### config.mk
export PLATFORM = ihp-sg13g2
export DESIGN_NAME = onn_pattern_tx
export DESIGN_NICKNAME = d
export VERILOG_FILES = /design/src/rtl/onn_pkg.sv /design/src/rtl/onn_piso_shift.sv /design/src/rtl/onn_pattern_tx.sv
export SDC_FILE = /design/constraint.sdc
export NUM_CORES = 1
export LEC_CHECK = 0
export BUFFER_PORTS_ARGS = -buffer_cell sg13g2_buf_4
export CAP_MARGIN = 10
export CORE_MARGIN = 20
export CORE_UTILIZATION = 62
export CTS_CLUSTER_DIAMETER = 120
export DETAILED_ROUTE_END_ITERATION = 8
export PLACE_DENSITY = 0.95
export RECOVER_POWER = 50
export SLEW_MARGIN = 20
export SYNTH_ARGS = -nofsm -noshare
export SYNTH_HDL_FRONTEND = slang
export SYNTH_HIERARCHICAL = 1
export SYNTH_SLANG_ARGS = --single-unit
### constraint.sdc
create_clock -name sclk -period 2.02 [get_ports sclk]
set_clock_uncertainty 0.2 [all_clocks]
set_input_delay 0.202 -clock sclk [delete_from_list [all_inputs] [get_ports sclk]]
set_output_delay 0.202 -clock sclk [all_outputs]
set_load 0.05 [all_outputs]
### src/rtl/onn_pkg.sv
// Shared constants for the ONN serial pattern interface: grid size,
// classification width and the transmitter's state encoding.
package onn_pkg;

    localparam int N_NEURONS = 15;
    localparam int PHASE_W   = 4;
    localparam int NUM_W     = 2;

    localparam logic [1:0] IDLE   = 2'd0;
    localparam logic [1:0] SHIFT  = 2'd1;
    localparam logic [1:0] SETTLE = 2'd2;

endpackage

### src/rtl/onn_piso_shift.sv
// N-bit parallel-in/serial-out register, index 0 emitted first, with a
// registered serial output that drops to 0 once every bit has been shifted.
module onn_piso_shift
    import onn_pkg::*;
#(
    parameter int N = N_NEURONS
) (
    input  logic         sclk,
    input  logic         re,
    input  logic         load,
    input  logic         shift,
    input  logic [N-1:0] par_in,
    output logic         ser_out
);

    logic [N-1:0] sr;

    // The load places bit 0 straight on ser_out so it appears in the first
    // load cycle; zero fill makes the shift after the last bit emit 0.
    always_ff @(posedge sclk) begin
        if (re) begin
            sr      <= '0;
            ser_out <= 1'b0;
        end else if (load) begin
            ser_out <= par_in[0];
            sr      <= {1'b0, par_in[N-1:1]};
        end else if (shift) begin
            ser_out <= sr[0];
            sr      <= {1'b0, sr[N-1:1]};
        end
    end

endmodule

### src/rtl/onn_pattern_tx.sv
// Serial pattern transmitter: accepts a parallel pattern, shifts it into the
// ONN with load high, waits a settle interval and captures the classification.
module onn_pattern_tx
    import onn_pkg::*;
#(
    parameter int N             = N_NEURONS,
    parameter int SETTLE_CYCLES = 256,
    parameter int CNT_W         = 9
) (
    input  logic             sclk,
    input  logic             re,
    input  logic [N-1:0]     pat_in,
    input  logic             pat_valid,
    output logic             pat_ready,
    output logic             data_out,
    output logic             load_out,
    input  logic [NUM_W-1:0] num_in,
    output logic [NUM_W-1:0] result_num,
    output logic             result_valid,
    output logic             busy
);

    localparam logic [CNT_W-1:0] LAST_BIT  = CNT_W'(N - 1);
    localparam logic [CNT_W-1:0] LAST_WAIT = CNT_W'(SETTLE_CYCLES - 1);
    localparam logic [CNT_W-1:0] CNT_ONE   = CNT_W'(1);

    logic [1:0]       state;
    logic [CNT_W-1:0] bit_cnt;
    logic [CNT_W-1:0] wait_cnt;
    logic             accept;

    // pat_ready is a pure decode of the state register, so it carries no
    // combinational path from any input.
    assign pat_ready = (state == IDLE);
    assign busy      = (state == SHIFT) || (state == SETTLE);
    assign accept    = pat_ready && pat_valid;

    onn_piso_shift #(.N(N)) u_piso (
        .sclk    (sclk),
        .re      (re),
        .load    (accept),
        .shift   (state == SHIFT),
        .par_in  (pat_in),
        .ser_out (data_out)
    );

    always_ff @(posedge sclk) begin
        if (re) begin
            state        <= IDLE;
            bit_cnt      <= '0;
            wait_cnt     <= '0;
            load_out     <= 1'b0;
            result_num   <= '0;
            result_valid <= 1'b0;
        end else begin
            // NOTE: default-low then set in one branch makes a single-cycle pulse.
            result_valid <= 1'b0;
            case (state)
                IDLE: begin
                    if (pat_valid) begin
                        state    <= SHIFT;
                        bit_cnt  <= '0;
                        load_out <= 1'b1;
                    end
                end
                SHIFT: begin
                    if (bit_cnt == LAST_BIT) begin
                        state    <= SETTLE;
                        wait_cnt <= '0;
                        load_out <= 1'b0;
                    end else begin
                        bit_cnt <= bit_cnt + CNT_ONE;
                    end
                end
                SETTLE: begin
                    if (wait_cnt == LAST_WAIT) begin
                        state        <= IDLE;
                        result_num   <= num_in;
                        result_valid <= 1'b1;
                    end else begin
                        wait_cnt <= wait_cnt + CNT_ONE;
                    end
                end
                default: begin
                    state    <= IDLE;
                    load_out <= 1'b0;
                end
            endcase
        end
    end

endmodule

Word level (Yosys, flattened, before mapping)
Cells that the tools add are included.

cells by class
  reductions and logical operators = 12
  bitwise gates (word level) = 1
  mux-type cells = 18
  equal/unequal tests = 9
  add/subtract/negate cells = 2

operator list
  operator               count
  $mux W9                4
  $pmux W9 S2            2
  $mux W14               2
  $add A9 B1 Y9 const B  2
  $reduce_and A3 Y1      4
  $eq A9 B4 Y1 const B   1
  $eq A9 B8 Y1 const B   1
  $ne A2 B2 Y1 const B   4
  $mux W2                3
  $pmux W2 S3            1
  $reduce_bool A2 Y1     3
  $mux W1                5
  $pmux W1 S3            1
  $eq A2 B1 Y1 const B   1
  $eq A2 B2 Y1 const B   1
  $logic_not A2 Y1       1
  $ne A2 B1 Y1 const B   1
  $reduce_and A2 Y1      1
  $reduce_or A2 Y1       1
  $logic_and A1 B1 Y1    1
  $logic_or A1 B1 Y1     1
  $not A1 Y1             1

storage, ports and cells
  output and inout bits = 7
  bits of input ports = 20
  register bits after elaboration = 39
  word-level logic and storage cells = 50

Logic depth before layout (Yosys ltp)
Gate-level depths: netlist of the first run.

  depth in word-level cells = 3
  gate-level depth with buffers = 7

Modules after synthesis
Netlist of the first run, hierarchy kept.

modules (own cells, without submodules)
  module          instances  cells an instance  area an instance (um2)
  onn_pattern_tx  1          148                2366.0
  onn_piso_shift  1          82                 1520.4

Least setup slack after synthesis of the first run
OpenSTA, ideal clock, no wires.

  kind = flip-flop to flip-flop
  start point = reg wait_cnt[0]
  end point = reg wait_cnt[0]
  required time = 1702 ps
  slack = 671 ps
  setup time = 118 ps
  period minus slack after synthesis = 1349 ps
  arrival = 1030 ps
  stages on the path, launching flop included = 6
  cell sequence = dfrbpq_1 > nand3_1 > buf_4 > or3_1 > a221oi_1 > a21o_1

on the way
  cells in the longest elaborated chain, start to end = 3
  elaborated cells on any way between the ends = 6
  those cells by class = 1 x add/sub; 2 x eq/ne; 2 x mux; 1 x reduce/logical

RTL lines
  item                                                     RTL line                                    source
  start, declared                                          onn_pattern_tx.sv:29                        logic [CNT_W-1:0] wait_cnt;
  start signal, assigned                                   onn_pattern_tx.sv:81                        wait_cnt <= wait_cnt + CNT_ONE;
  $add A9 B1 Y9 / $eq A9 B8 Y1 (equally long branches)     onn_pattern_tx.sv:81, onn_pattern_tx.sv:76
  $mux W9 / $ne A2 B2 Y1 (equally long branches)           --
  $pmux W9 S2 / $reduce_and A3 Y1 (equally long branches)  --

Parallel ways exist; a longest one is shown, timed or not. The select of a mux whose other input is x is not followed.
A chain may end at the register's enable or synchronous reset.

Worst setup path after layout of the first run
  start point = reg wait_cnt[0]
  end point = reg result_num[1]

on the way
  cells in the longest elaborated chain, start to end = 2

RTL lines
  item                                RTL line              source
  $eq A9 B8 Y1                        onn_pattern_tx.sv:76  if (wait_cnt == LAST_WAIT) begin
  $reduce_and A2 Y1 (no source line)  --
  end signal, assigned                onn_pattern_tx.sv:78  result_num <= num_in;
  end, declared                       onn_pattern_tx.sv:18  output logic [NUM_W-1:0] result_num,

No other way between the ends.

==> run metrics, run 1 <==
Worst EP required=1920 ps; Post-DRT Antenna Nets=0; hold depth=4; Post-CTS Setup Inserts=0; fin crit period=1820 ps; worst hold slack=17.1 ps; IO Pins=27; Max VDD drop=2960 uV; diode count=0; Critical Path Source Type=flop; pre-CTS setup slack=499 ps; Power Density=343 nW/um^2; GRT overflow=0; initial antenna violation count=0; largest net degree at the start of global routing=9; H-tree Lvls=3; fmax=551 MHz; Crit Path Max Fanout=7; Arr. time, crit path=1720 ps; TritonRoute pass-1 iters=4; sequential cell area=1910 um^2; Yosys warning count=4; CP Capture Type=flop; core box area=5950 um^2; commonest cells in the netlist=39 x dfrbpq_1, 29 x nor2_1, 21 x nand2b_1; # hold bufs at CTS=4; Die ar.=14,200 um^2; crit path max-delay cell type=dlygate4sd3_1; status=finished, final reports clean; Seq/Total Area, Yosys=49.2%; share of cells above drive strength 1=10.3%; Clk Latency, worst-skew pair=220 ps; first-pass GRT wire length=10.7 mm; Fill cells=256; Worst Tran Pin Value=466 ps; max-fanout violation count=0; Slew HR=81.4%; endpoints failing hold=0; syn avg cell area=16.9 um^2; Placer Congestion=0.470; row cnt=20; Hold Path End=u_piso/ser_out; GRT Overall Usage=6.88%; WP buf/inv=2; Max Root-Sink Buffers=2; vias=1,771; Slew Limit Fails=0; #FFs+latches synth=39; Well-Tap Cells=0; LEAKAGE=0.108 uW; Die Wd=119 um; Crit path max-delay family=simple AND/OR/NAND/NOR gates; Port Buf Inserts=26; Register-to-Register Path Depth=6; Mapped Cells=230; unrepaired setup endpoints after global routing=false; number of buffers created by CTS=9; Synth cell types=29; Total Routed Length=6.63 mm; CP peak stage delay=390 ps; # setup viols final=0; Reg clk slew, reported paths=40 ps; worst hold path type=in -> reg; setup TNS=0 ps; Layout Nets=333; synthesized area=3890 um^2; crit path kind=reg -> reg; most frequent cell after synthesis=dfrbpq_1; Vert. Die Dim=119 um; Reg2Reg Capture Point=result_num[1]; Yosys top cell by area=dfrbpq_1; Multi-input gate area=1750 um^2; HPWL Detailed=4.88 mm; CTS tree=built; post-CTS sizing=0; Yosys top cell area share=49.2%; Clock Sink Count=39; Critical Path, Cell by Cell=nand3_1 -> buf_1 -> nor4_1 -> nand2b_1 -> a21oi_1 -> dlygate4sd3_1; Root Buffer=buf_4; vias in the first global route=1,752; Starting Density=65.3%; top_reg_cell synth=dfrbpq_1; top cells by area, synth=dfrbpq_1 49%, mux2_1 6.1%, nor2_1 5.4%, nand2b_1 4.9%, o21ai_1 4.2%; post-route clock period utilization=89.9%; RR Startpoint=wait_cnt[0]; area delta synth->final=18.9%; Max Cap Viol=0; reg2reg setup slack=200 ps; DRT iter0 DRCs=66; Routed wire per std cell=21.3 um; number of remaining DRC errors=0; Worst Min Path Start=pat_in[0]; Via density=5.68; final setup margin=205 ps
placed cells by master, fill, tap and decap left out:
cell type	instances
a21o_1	8
a21oi_1	11
a221oi_1	2
a22oi_1	1
and2_1	3
and3_1	3
and4_1	1
buf_1	21
buf_4	27
dfrbpq_1	39
dlygate4sd3_1	4
inv_1	12
mux2_1	13
mux2_2	5
nand2_1	14
nand2b_1	21
nand3_1	8
nand3b_1	1
nand4_1	2
nor2_1	29
nor2b_1	3
nor3_1	13
nor4_1	4
o21ai_1	18
or2_1	1
or3_1	3
tiehi	39
xnor2_1	4
xor2_1	2
per-layer routing:
| metal | GRT usage, % | vias to the layer above | wire [um] |
|---|---|---|---|
| Metal1 | - | 948 | - |
| Metal2 | 19.5 | 762 | 3820 |
| Metal3 | 9.30 | 61 | 2490 |
| Metal4 | 0.136 | 0 | 319 |
| Metal5 | 0 | - | 0 |
kinds of logic after synthesis:
logic type	Yosys count	share of synthesized area, %
flops	39	49.2
compound gates	40	10.4
mux	18	8.64
simple gates	106	23.8
buf+inv	19	5.37
other cells	2	0.373
xor+xnor	6	2.24
report_power, final:
part	switching [uW]	internal, uW
registers	12.9	1080
clock network	171	165
logic	82.6	72.5
worst register-to-register path: stages, from the launching register on:
cell and delay, ps:
dfrbpq_1 240, nand3_1 130, buf_1 160, nor4_1 360
nand2b_1 160, a21oi_1 60, dlygate4sd3_1 390
registers in the layout (all words and copies together) (netlist names):
register        flops
result_valid        1
state               2
bit_cnt             9
u_piso/ser_out      1
load_out            1
u_piso/sr          14
result_num          2
wait_cnt            9
worst max path at each step:
stage / start / to / cells past startpoint
final: wait_cnt[0] / result_num[1] / 6
after floorplan: wait_cnt[0] / wait_cnt[0] / 5
after global routing: wait_cnt[1] / result_num[1] / 6
after CTS: wait_cnt[1] / result_num[1] / 6
after global placement: wait_cnt[5] / wait_cnt[5] / 4
after detailed placement: wait_cnt[5] / wait_cnt[5] / 4
metrics by stage:
stage          util (%)  power (uW)  std cells  area, um^2
6_report           77.7        1590        312        4620
5_1_grt            77.7        1640        312        4620
4_1_cts            78.6        1590        312        4680
3_5_place_dp       75.2        1260        298        4480
3_3_place_gp       75.2        1250        298        4480
2_1_floorplan         -        1220        267        4150
final cells by class:
| cell class | count | area share (%) |
|---|---|---|
| Clock buffer | 9 | 2.83 |
| Clock inverter | 1 | 0.118 |
| Inverter | 11 | 1.30 |
| Multi-Input combinational cell | 170 | 37.9 |
| Sequential cell | 39 | 41.3 |
| Tie cell | 39 | 6.12 |
| Timing Repair Buffer | 43 | 10.4 |
(Power assumes the default switching activity.)
==> run 2: changes to the inputs <==
--- a/config.mk
+++ b/config.mk
@@ -7,8 +7,10 @@
 export LEC_CHECK = 0
 export BUFFER_PORTS_ARGS = -buffer_cell sg13g2_buf_4
 export CAP_MARGIN = 10
+export CELL_PAD_IN_SITES_DETAIL_PLACEMENT = 1
+export CELL_PAD_IN_SITES_GLOBAL_PLACEMENT = 2
 export CORE_MARGIN = 20
-export CORE_UTILIZATION = 62
+export CORE_UTILIZATION = 42
 export CTS_CLUSTER_DIAMETER = 120
 export DETAILED_ROUTE_END_ITERATION = 8
 export PLACE_DENSITY = 0.95
==> run 2 against run 1 <==
  * Via count shrank 3.0%
  * Clock power grew 2%
  * Routed wire length grew 1.6%
  * Worst hold slack lost 7.7 ps
  * Combinational power is essentially flat
  * Non-clock buffer count grew 1
  * Sequential power is essentially flat
  * Power grew 0.54%
  * Flip-flop and latch count is the same
  * Global-route usage shrank 1.4 points
  * Final cell count grew 0.32%
  * Maximum frequency grew 15%
==> run metrics, run 2 (synthesized netlist as in run 1, its figures left out) <==
hold depth=4 (unchanged); number of remaining DRC errors=0 (unchanged); Register-to-Register Path Depth=4 (was 6); Via density=5.49 (was 5.68); core box area=8710 um^2 (was 5950 um^2); Fill cells=604 (was 256); Crit path max-delay family=compound AO/OA/AOI/OAI gates (was simple AND/OR/NAND/NOR gates); endpoints failing hold=0 (unchanged); vias in the first global route=1,872 (was 1,752); status=finished, final reports clean (unchanged); Final Util=53.3% (was 77.7%); max-fanout violation count=0 (unchanged); Metal3 GRT Util=8.01% (was 9.30%); crit path max-delay cell type=a221oi_1 (was dlygate4sd3_1); most used routing layer=Metal2 (unchanged); post-route clock period utilization=78.4% (was 89.9%); TritonRoute pass-1 iters=4 (unchanged); Post-CTS Setup Inserts=0 (unchanged); crit path kind=reg -> reg (unchanged); first-pass GRT wire length=11.2 mm (was 10.7 mm); Routed wire per std cell=21.5 um (was 21.3 um); CP Capture Type=flop (unchanged); CP peak stage delay=420 ps (was 390 ps); IO Pins=27 (unchanged); Power Density=343 nW/um^2 (about the same); setup TNS=0 ps (unchanged); biggest regs=u_piso/sr x14, bit_cnt x9, wait_cnt x9 (unchanged); Metal2 Use GR=14.6% (was 19.5%); Reg clk slew, reported paths=40 ps (about the same); row cnt=24 (was 20); fin crit period=1580 ps (was 1820 ps); WP buf/inv=0 (was 2); number of buffers created by CTS=9 (unchanged); max reg flops=14 (unchanged); Die ar.=18,500 um^2 (was 14,200 um^2); initial antenna violation count=0 (unchanged); GR Util Metal4=0% (was 0.136%); Post-DRT Antenna Nets=0 (unchanged); vias=1,718 (was 1,771); fmax=632 MHz (was 551 MHz); Total Routed Length=6.73 mm (was 6.63 mm); Starting Density=44.6% (was 65.3%); CTS tree=built (unchanged); Root Buffer=buf_4 (unchanged); Layout Nets=334 (was 333); diode count=0 (unchanged); # setup viols final=0 (unchanged); share of cells above drive strength 1=10.9% (was 10.3%); Max VDD drop=2890 uV (was 2960 uV); Clk Latency, worst-skew pair=230 ps (was 220 ps); Slew Limit Fails=0 (unchanged); largest net degree at the start of global routing=9 (unchanged); Clock Sink Count=39 (unchanged); Worst Tran Pin Value=507 ps (was 466 ps); area delta synth->final=19.5% (was 18.9%); Max Cap Viol=0 (unchanged); Max Root-Sink Buffers=2 (unchanged); HPWL Detailed=5.16 mm (was 4.88 mm); GRT overflow=0 (unchanged); Arr. time, crit path=1490 ps (was 1720 ps); LEAKAGE=0.245 uW (was 0.108 uW); DRT iter0 DRCs=66 (unchanged); Die Wd=136 um (was 119 um); H-tree Lvls=3 (unchanged); GRT Overall Usage=5.46% (was 6.88%); Slew HR=79.8% (was 81.4%); Worst EP required=1930 ps (was 1920 ps); Critical Path, Cell by Cell=nand3_1 -> or3_1 -> a221oi_1 -> a21o_1 (was nand3_1 -> buf_1 -> nor4_1 -> nand2b_1 -> a21oi_1 -> dlygate4sd3_1); Port Buf Inserts=26 (unchanged); CP Depth=4 (was 6); Critical Path Source Type=flop (unchanged); Well-Tap Cells=0 (unchanged); Crit Path Max Fanout=7 (unchanged); unrepaired setup endpoints after global routing=false (unchanged); Placer Congestion=0.469 (was 0.470); commonest cells after routing, fill and taps aside=39 x dfrbpq_1, 39 x tiehi, 29 x nor2_1, 29 x buf_4, 21 x nand2b_1 (was 39 x dfrbpq_1, 39 x tiehi, 29 x nor2_1); Biggest register=u_piso/sr (unchanged); worst hold path type=in -> reg (unchanged); Vert. Die Dim=136 um (was 119 um)
==> run 2: cell types whose count changed in the layout (fill, tap and decap cells not counted), sizes merged <==
cell / before / now
buf: 48 / 49
==> run 2: metal layers <==
layer   routed length (um)  share of wire (%)  up-vias
Metal1                   -                  -      950
Metal2                3970                 59      755
Metal3                2720                 40       11
Metal4                  41               0.61        2
Metal5                   3              0.045        -
==> run 2: area by class of cell <==
| cell class | instances | area [um^2] | share of cell area (%) |
|---|---|---|---|
| inverter | 11 | 59.9 | 1.29 |
| multi-input combinational | 170 | 1750 | 37.7 |
| clock buffer | 9 | 131 | 2.81 |
| tie | 39 | 283 | 6.10 |
| timing repair buffer | 44 | 501 | 10.8 |
| clock inverter | 1 | 5.44 | 0.117 |
| sequential | 39 | 1910 | 41.1 |
==> run 2: path summary, 6_finish.rpt <==
path,startpoint,to,slack (ps)
worst max-delay path,wait_cnt[5],wait_cnt[5],440
worst min-delay path,pat_in[7],u_piso/sr[6],9
worst max register to register,wait_cnt[5],wait_cnt[5],440
worst min register to register,result_num[0],result_num[0],110
==> run 2: what timing repair did <==
| item | CTS | global route |
|---|---|---|
| resized for setup | 0 | 0 |
| endpoints found under the hold margin | 4 | 0 |
| hold buffers | 4 | 0 |
==> run 2: power breakdown <==
group / switching, uW / total [uW] / internal (uW)
logic: 79.9 / 156 / 75.6
registers: 13.1 / 1090 / 1080
clock network: 180 / 344 / 165
==> run 2: metrics by stage <==
stage	instance area [um^2]	hold slack, ps	cells	setup slack (ps)	power, uW
3_5_place_dp	4490	102	299	428	1260
6_report	4640	9.39	313	437	1590
4_1_cts	4690	2.16	313	405	1610
5_1_grt	4640	0.220	313	337	1650
3_3_place_gp	4490	99.0	299	480	1260
2_1_floorplan	4150	57.9	267	671	1220
==> run 2: worst reg2reg max path, stage delays in order, from the launching register on <==
cell      delay, ps
dfrbpq_1        210
nand3_1         190
or3_1           230
a221oi_1        420
a21o_1          210
==> run 3: changes to the inputs <==
--- a/config.mk
+++ b/config.mk
@@ -10,10 +10,10 @@
 export CELL_PAD_IN_SITES_DETAIL_PLACEMENT = 1
 export CELL_PAD_IN_SITES_GLOBAL_PLACEMENT = 2
 export CORE_MARGIN = 20
-export CORE_UTILIZATION = 42
+export CORE_UTILIZATION = 39
 export CTS_CLUSTER_DIAMETER = 120
 export DETAILED_ROUTE_END_ITERATION = 8
-export PLACE_DENSITY = 0.95
+export PLACE_DENSITY = 0.91
 export RECOVER_POWER = 50
 export SLEW_MARGIN = 20
 export SYNTH_ARGS = -nofsm -noshare
==> constraint.sdc (replaced) <==
create_clock -name sclk -period 1.5 [get_ports sclk]
set_clock_uncertainty 0.2 [all_clocks]
set_input_delay 0.15 -clock sclk [delete_from_list [all_inputs] [get_ports sclk]]
set_output_delay 0.15 -clock sclk [all_outputs]
set_load 0.05 [all_outputs]
==> run 3 against run 2 <==
  * Sequential share of layout area shrank 2.4 points
  * Combinational power grew 50%
  * Critical path type is now in -> reg
  * Sequential power grew 35%
==> run metrics, run 3 (synthesized netlist as in run 1, its figures left out) <==
Max VDD drop=3900 uV (was 2890 uV); diode count=0 (unchanged); Routed wire per std cell=21.0 um (was 21.5 um); Total Routed Length=7.03 mm (was 6.73 mm); TritonRoute pass-1 iters=4 (unchanged); Die ar.=19,600 um^2 (was 18,500 um^2); fin crit period=1400 ps; crit path max-delay cell type=dlygate4sd3_1 (was a221oi_1); DRT iter0 DRCs=76 (was 66); row cnt=25 (was 24); Clock Sink Count=39 (unchanged); Final Util=52.4% (was 53.3%); fmax=716 MHz; Max Root-Sink Buffers=2 (unchanged); NetSw=361 uW (was 273 uW); Final Power=2160 uW (was 1590 uW); Reg power frac=68.1% (was 68.6%); HPWL Detailed=5.29 mm (was 5.16 mm); CP Capture Type=flop (unchanged); initial antenna violation count=0 (unchanged); Worst EP required=1420 ps (was 1930 ps); Fill cells=639 (was 604); setup TNS=0 ps (unchanged); Slew HR=88.1% (was 79.8%); Placed Instances=306 (was 299); Biggest register=u_piso/sr (unchanged); crit path kind=in -> reg (was reg -> reg); Port Buf Inserts=26 (unchanged); Placer Congestion=0.475 (was 0.469); Arr. time, crit path=1310 ps (was 1490 ps); commonest cells after routing, fill and taps aside=39 x dfrbpq_1, 39 x tiehi, 29 x nor2_1 (was 39 x dfrbpq_1, 39 x tiehi, 29 x nor2_1, 29 x buf_4, 21 x nand2b_1); endpoints failing hold=0 (unchanged); first-pass GRT wire length=11.3 mm (was 11.2 mm); biggest regs=u_piso/sr x14, bit_cnt x9, wait_cnt x9 (unchanged); area delta synth->final=26.7% (was 19.5%); Layout Nets=356 (was 334); status=finished, final reports clean (unchanged); Reg clk slew, reported paths=40 ps (about the same); Root Buffer=buf_4 (unchanged); max-fanout violation count=0 (unchanged); GRT overflow=0 (unchanged); Clock power frac=21.0% (was 21.6%); Clk Latency, worst-skew pair=230 ps (about the same); # setup viols final=0 (unchanged); post-CTS sizing=0 (unchanged); CTS tree=built (unchanged); core box area=9390 um^2 (was 8710 um^2); worst hold path type=in -> reg (unchanged); H-tree Lvls=3 (unchanged); vias in the first global route=1,905 (was 1,872); share of cells above drive strength 1=10.1% (was 10.9%); Worst Tran Pin Value=299 ps (was 507 ps); CP peak stage delay=360 ps (was 420 ps); GRT Overall Usage=5.10% (was 5.46%); Starting Density=41.4% (was 44.6%); Sw Share=16.7% (was 17.1%); Max Cap Viol=0 (unchanged); IO Pins=27 (unchanged); Well-Tap Cells=0 (unchanged); Crit Path Max Fanout=8 (was 7); internal cell power=1800 uW (was 1320 uW); worst hold slack=31.1 ps (was 9.39 ps); number of remaining DRC errors=0 (unchanged); post-route clock period utilization=93.1%; Layout Cells excl Fill=335 (was 313); Critical Path, Cell by Cell=dlygate4sd3_1 -> buf_1 -> inv_1 -> nand2_1 -> nor3_1 -> or3_1 (was nand3_1 -> or3_1 -> a221oi_1 -> a21o_1); Combinational Power Share=10.8% (was 9.8%); Post-DRT Antenna Nets=0 (unchanged); Slew Limit Fails=0 (unchanged); Die Wd=140 um (was 136 um); number of buffers created by CTS=9 (unchanged); vias=1,753 (was 1,718); max reg flops=14 (unchanged); Vert. Die Dim=140 um (was 136 um); Critical Path Source Type=input port (was flop); largest net degree at the start of global routing=9 (unchanged); LEAKAGE=0.274 uW (was 0.245 uW); Via density=5.23 (was 5.49); unrepaired setup endpoints after global routing=false (unchanged); Power Density=439 nW/um^2 (was 343 nW/um^2)
==> run 3: changes by cell type in the layout (fill, tap and decap cells not counted) <==
cell,previous run,this run
buf_1,20,28
buf_4,29,28
buf_2,0,1
dlygate4sd3_1,4,18
==> run 3: metrics by stage <==
stage	instance area, um^2	worst slack [ps]
final	4920	104
after global routing	4920	14.4
after CTS	4970	20.1
after detailed placement	4540	35.4
after global placement	4540	57.1
after floorplan	4150	151
==> run 3: worst paths after layout <==
| path | start | to | slack, ps | cells past startpoint |
|---|---|---|---|---|
| min | pat_valid | state[0] | 30 | 4 |
| max | re | wait_cnt[3] | 100 | 6 |
| max reg2reg | state[0] | u_piso/sr[0] | 120 | 6 |
| min reg2reg | bit_cnt[8] | bit_cnt[8] | 120 | 2 |
==> run 3: routing by layer <==
layer   wire length, um  GRT usage (%)
Metal2             3990           13.2
Metal3             3000           7.89
Metal4               41              0
Metal5                0              0
==> run 3: power by group through the flow <==
stage,registers (uW),clock network [uW],logic [uW]
global placement,1490,0,207
CTS,1470,477,240
floorplan,1490,0,149
detailed placement,1490,0,210
global route,1470,510,258
finish,1470,455,234
==> run 3: repair_timing <==
item / CTS / global route
endpoints found under the hold margin: 17 / 0
setup buffers: 0 / 1
hold buffers: 18 / 0
setup endpoints to repair: 0 / 7
==> run 3: layout make-up <==
class	instances	area, um^2	area share, %
timing repair buffer	66	782	15.9
inverter	11	59.9	1.22
clock buffer	9	131	2.65
multi-input combinational	170	1750	35.6
sequential	39	1910	38.8
clock inverter	1	5.44	0.111
tie	39	283	5.75
==> run 3: worst max-delay path, delay by kind of cell <==
family,cells,cell delay (ps)
simple gates,3,460
buf+inv,3,700
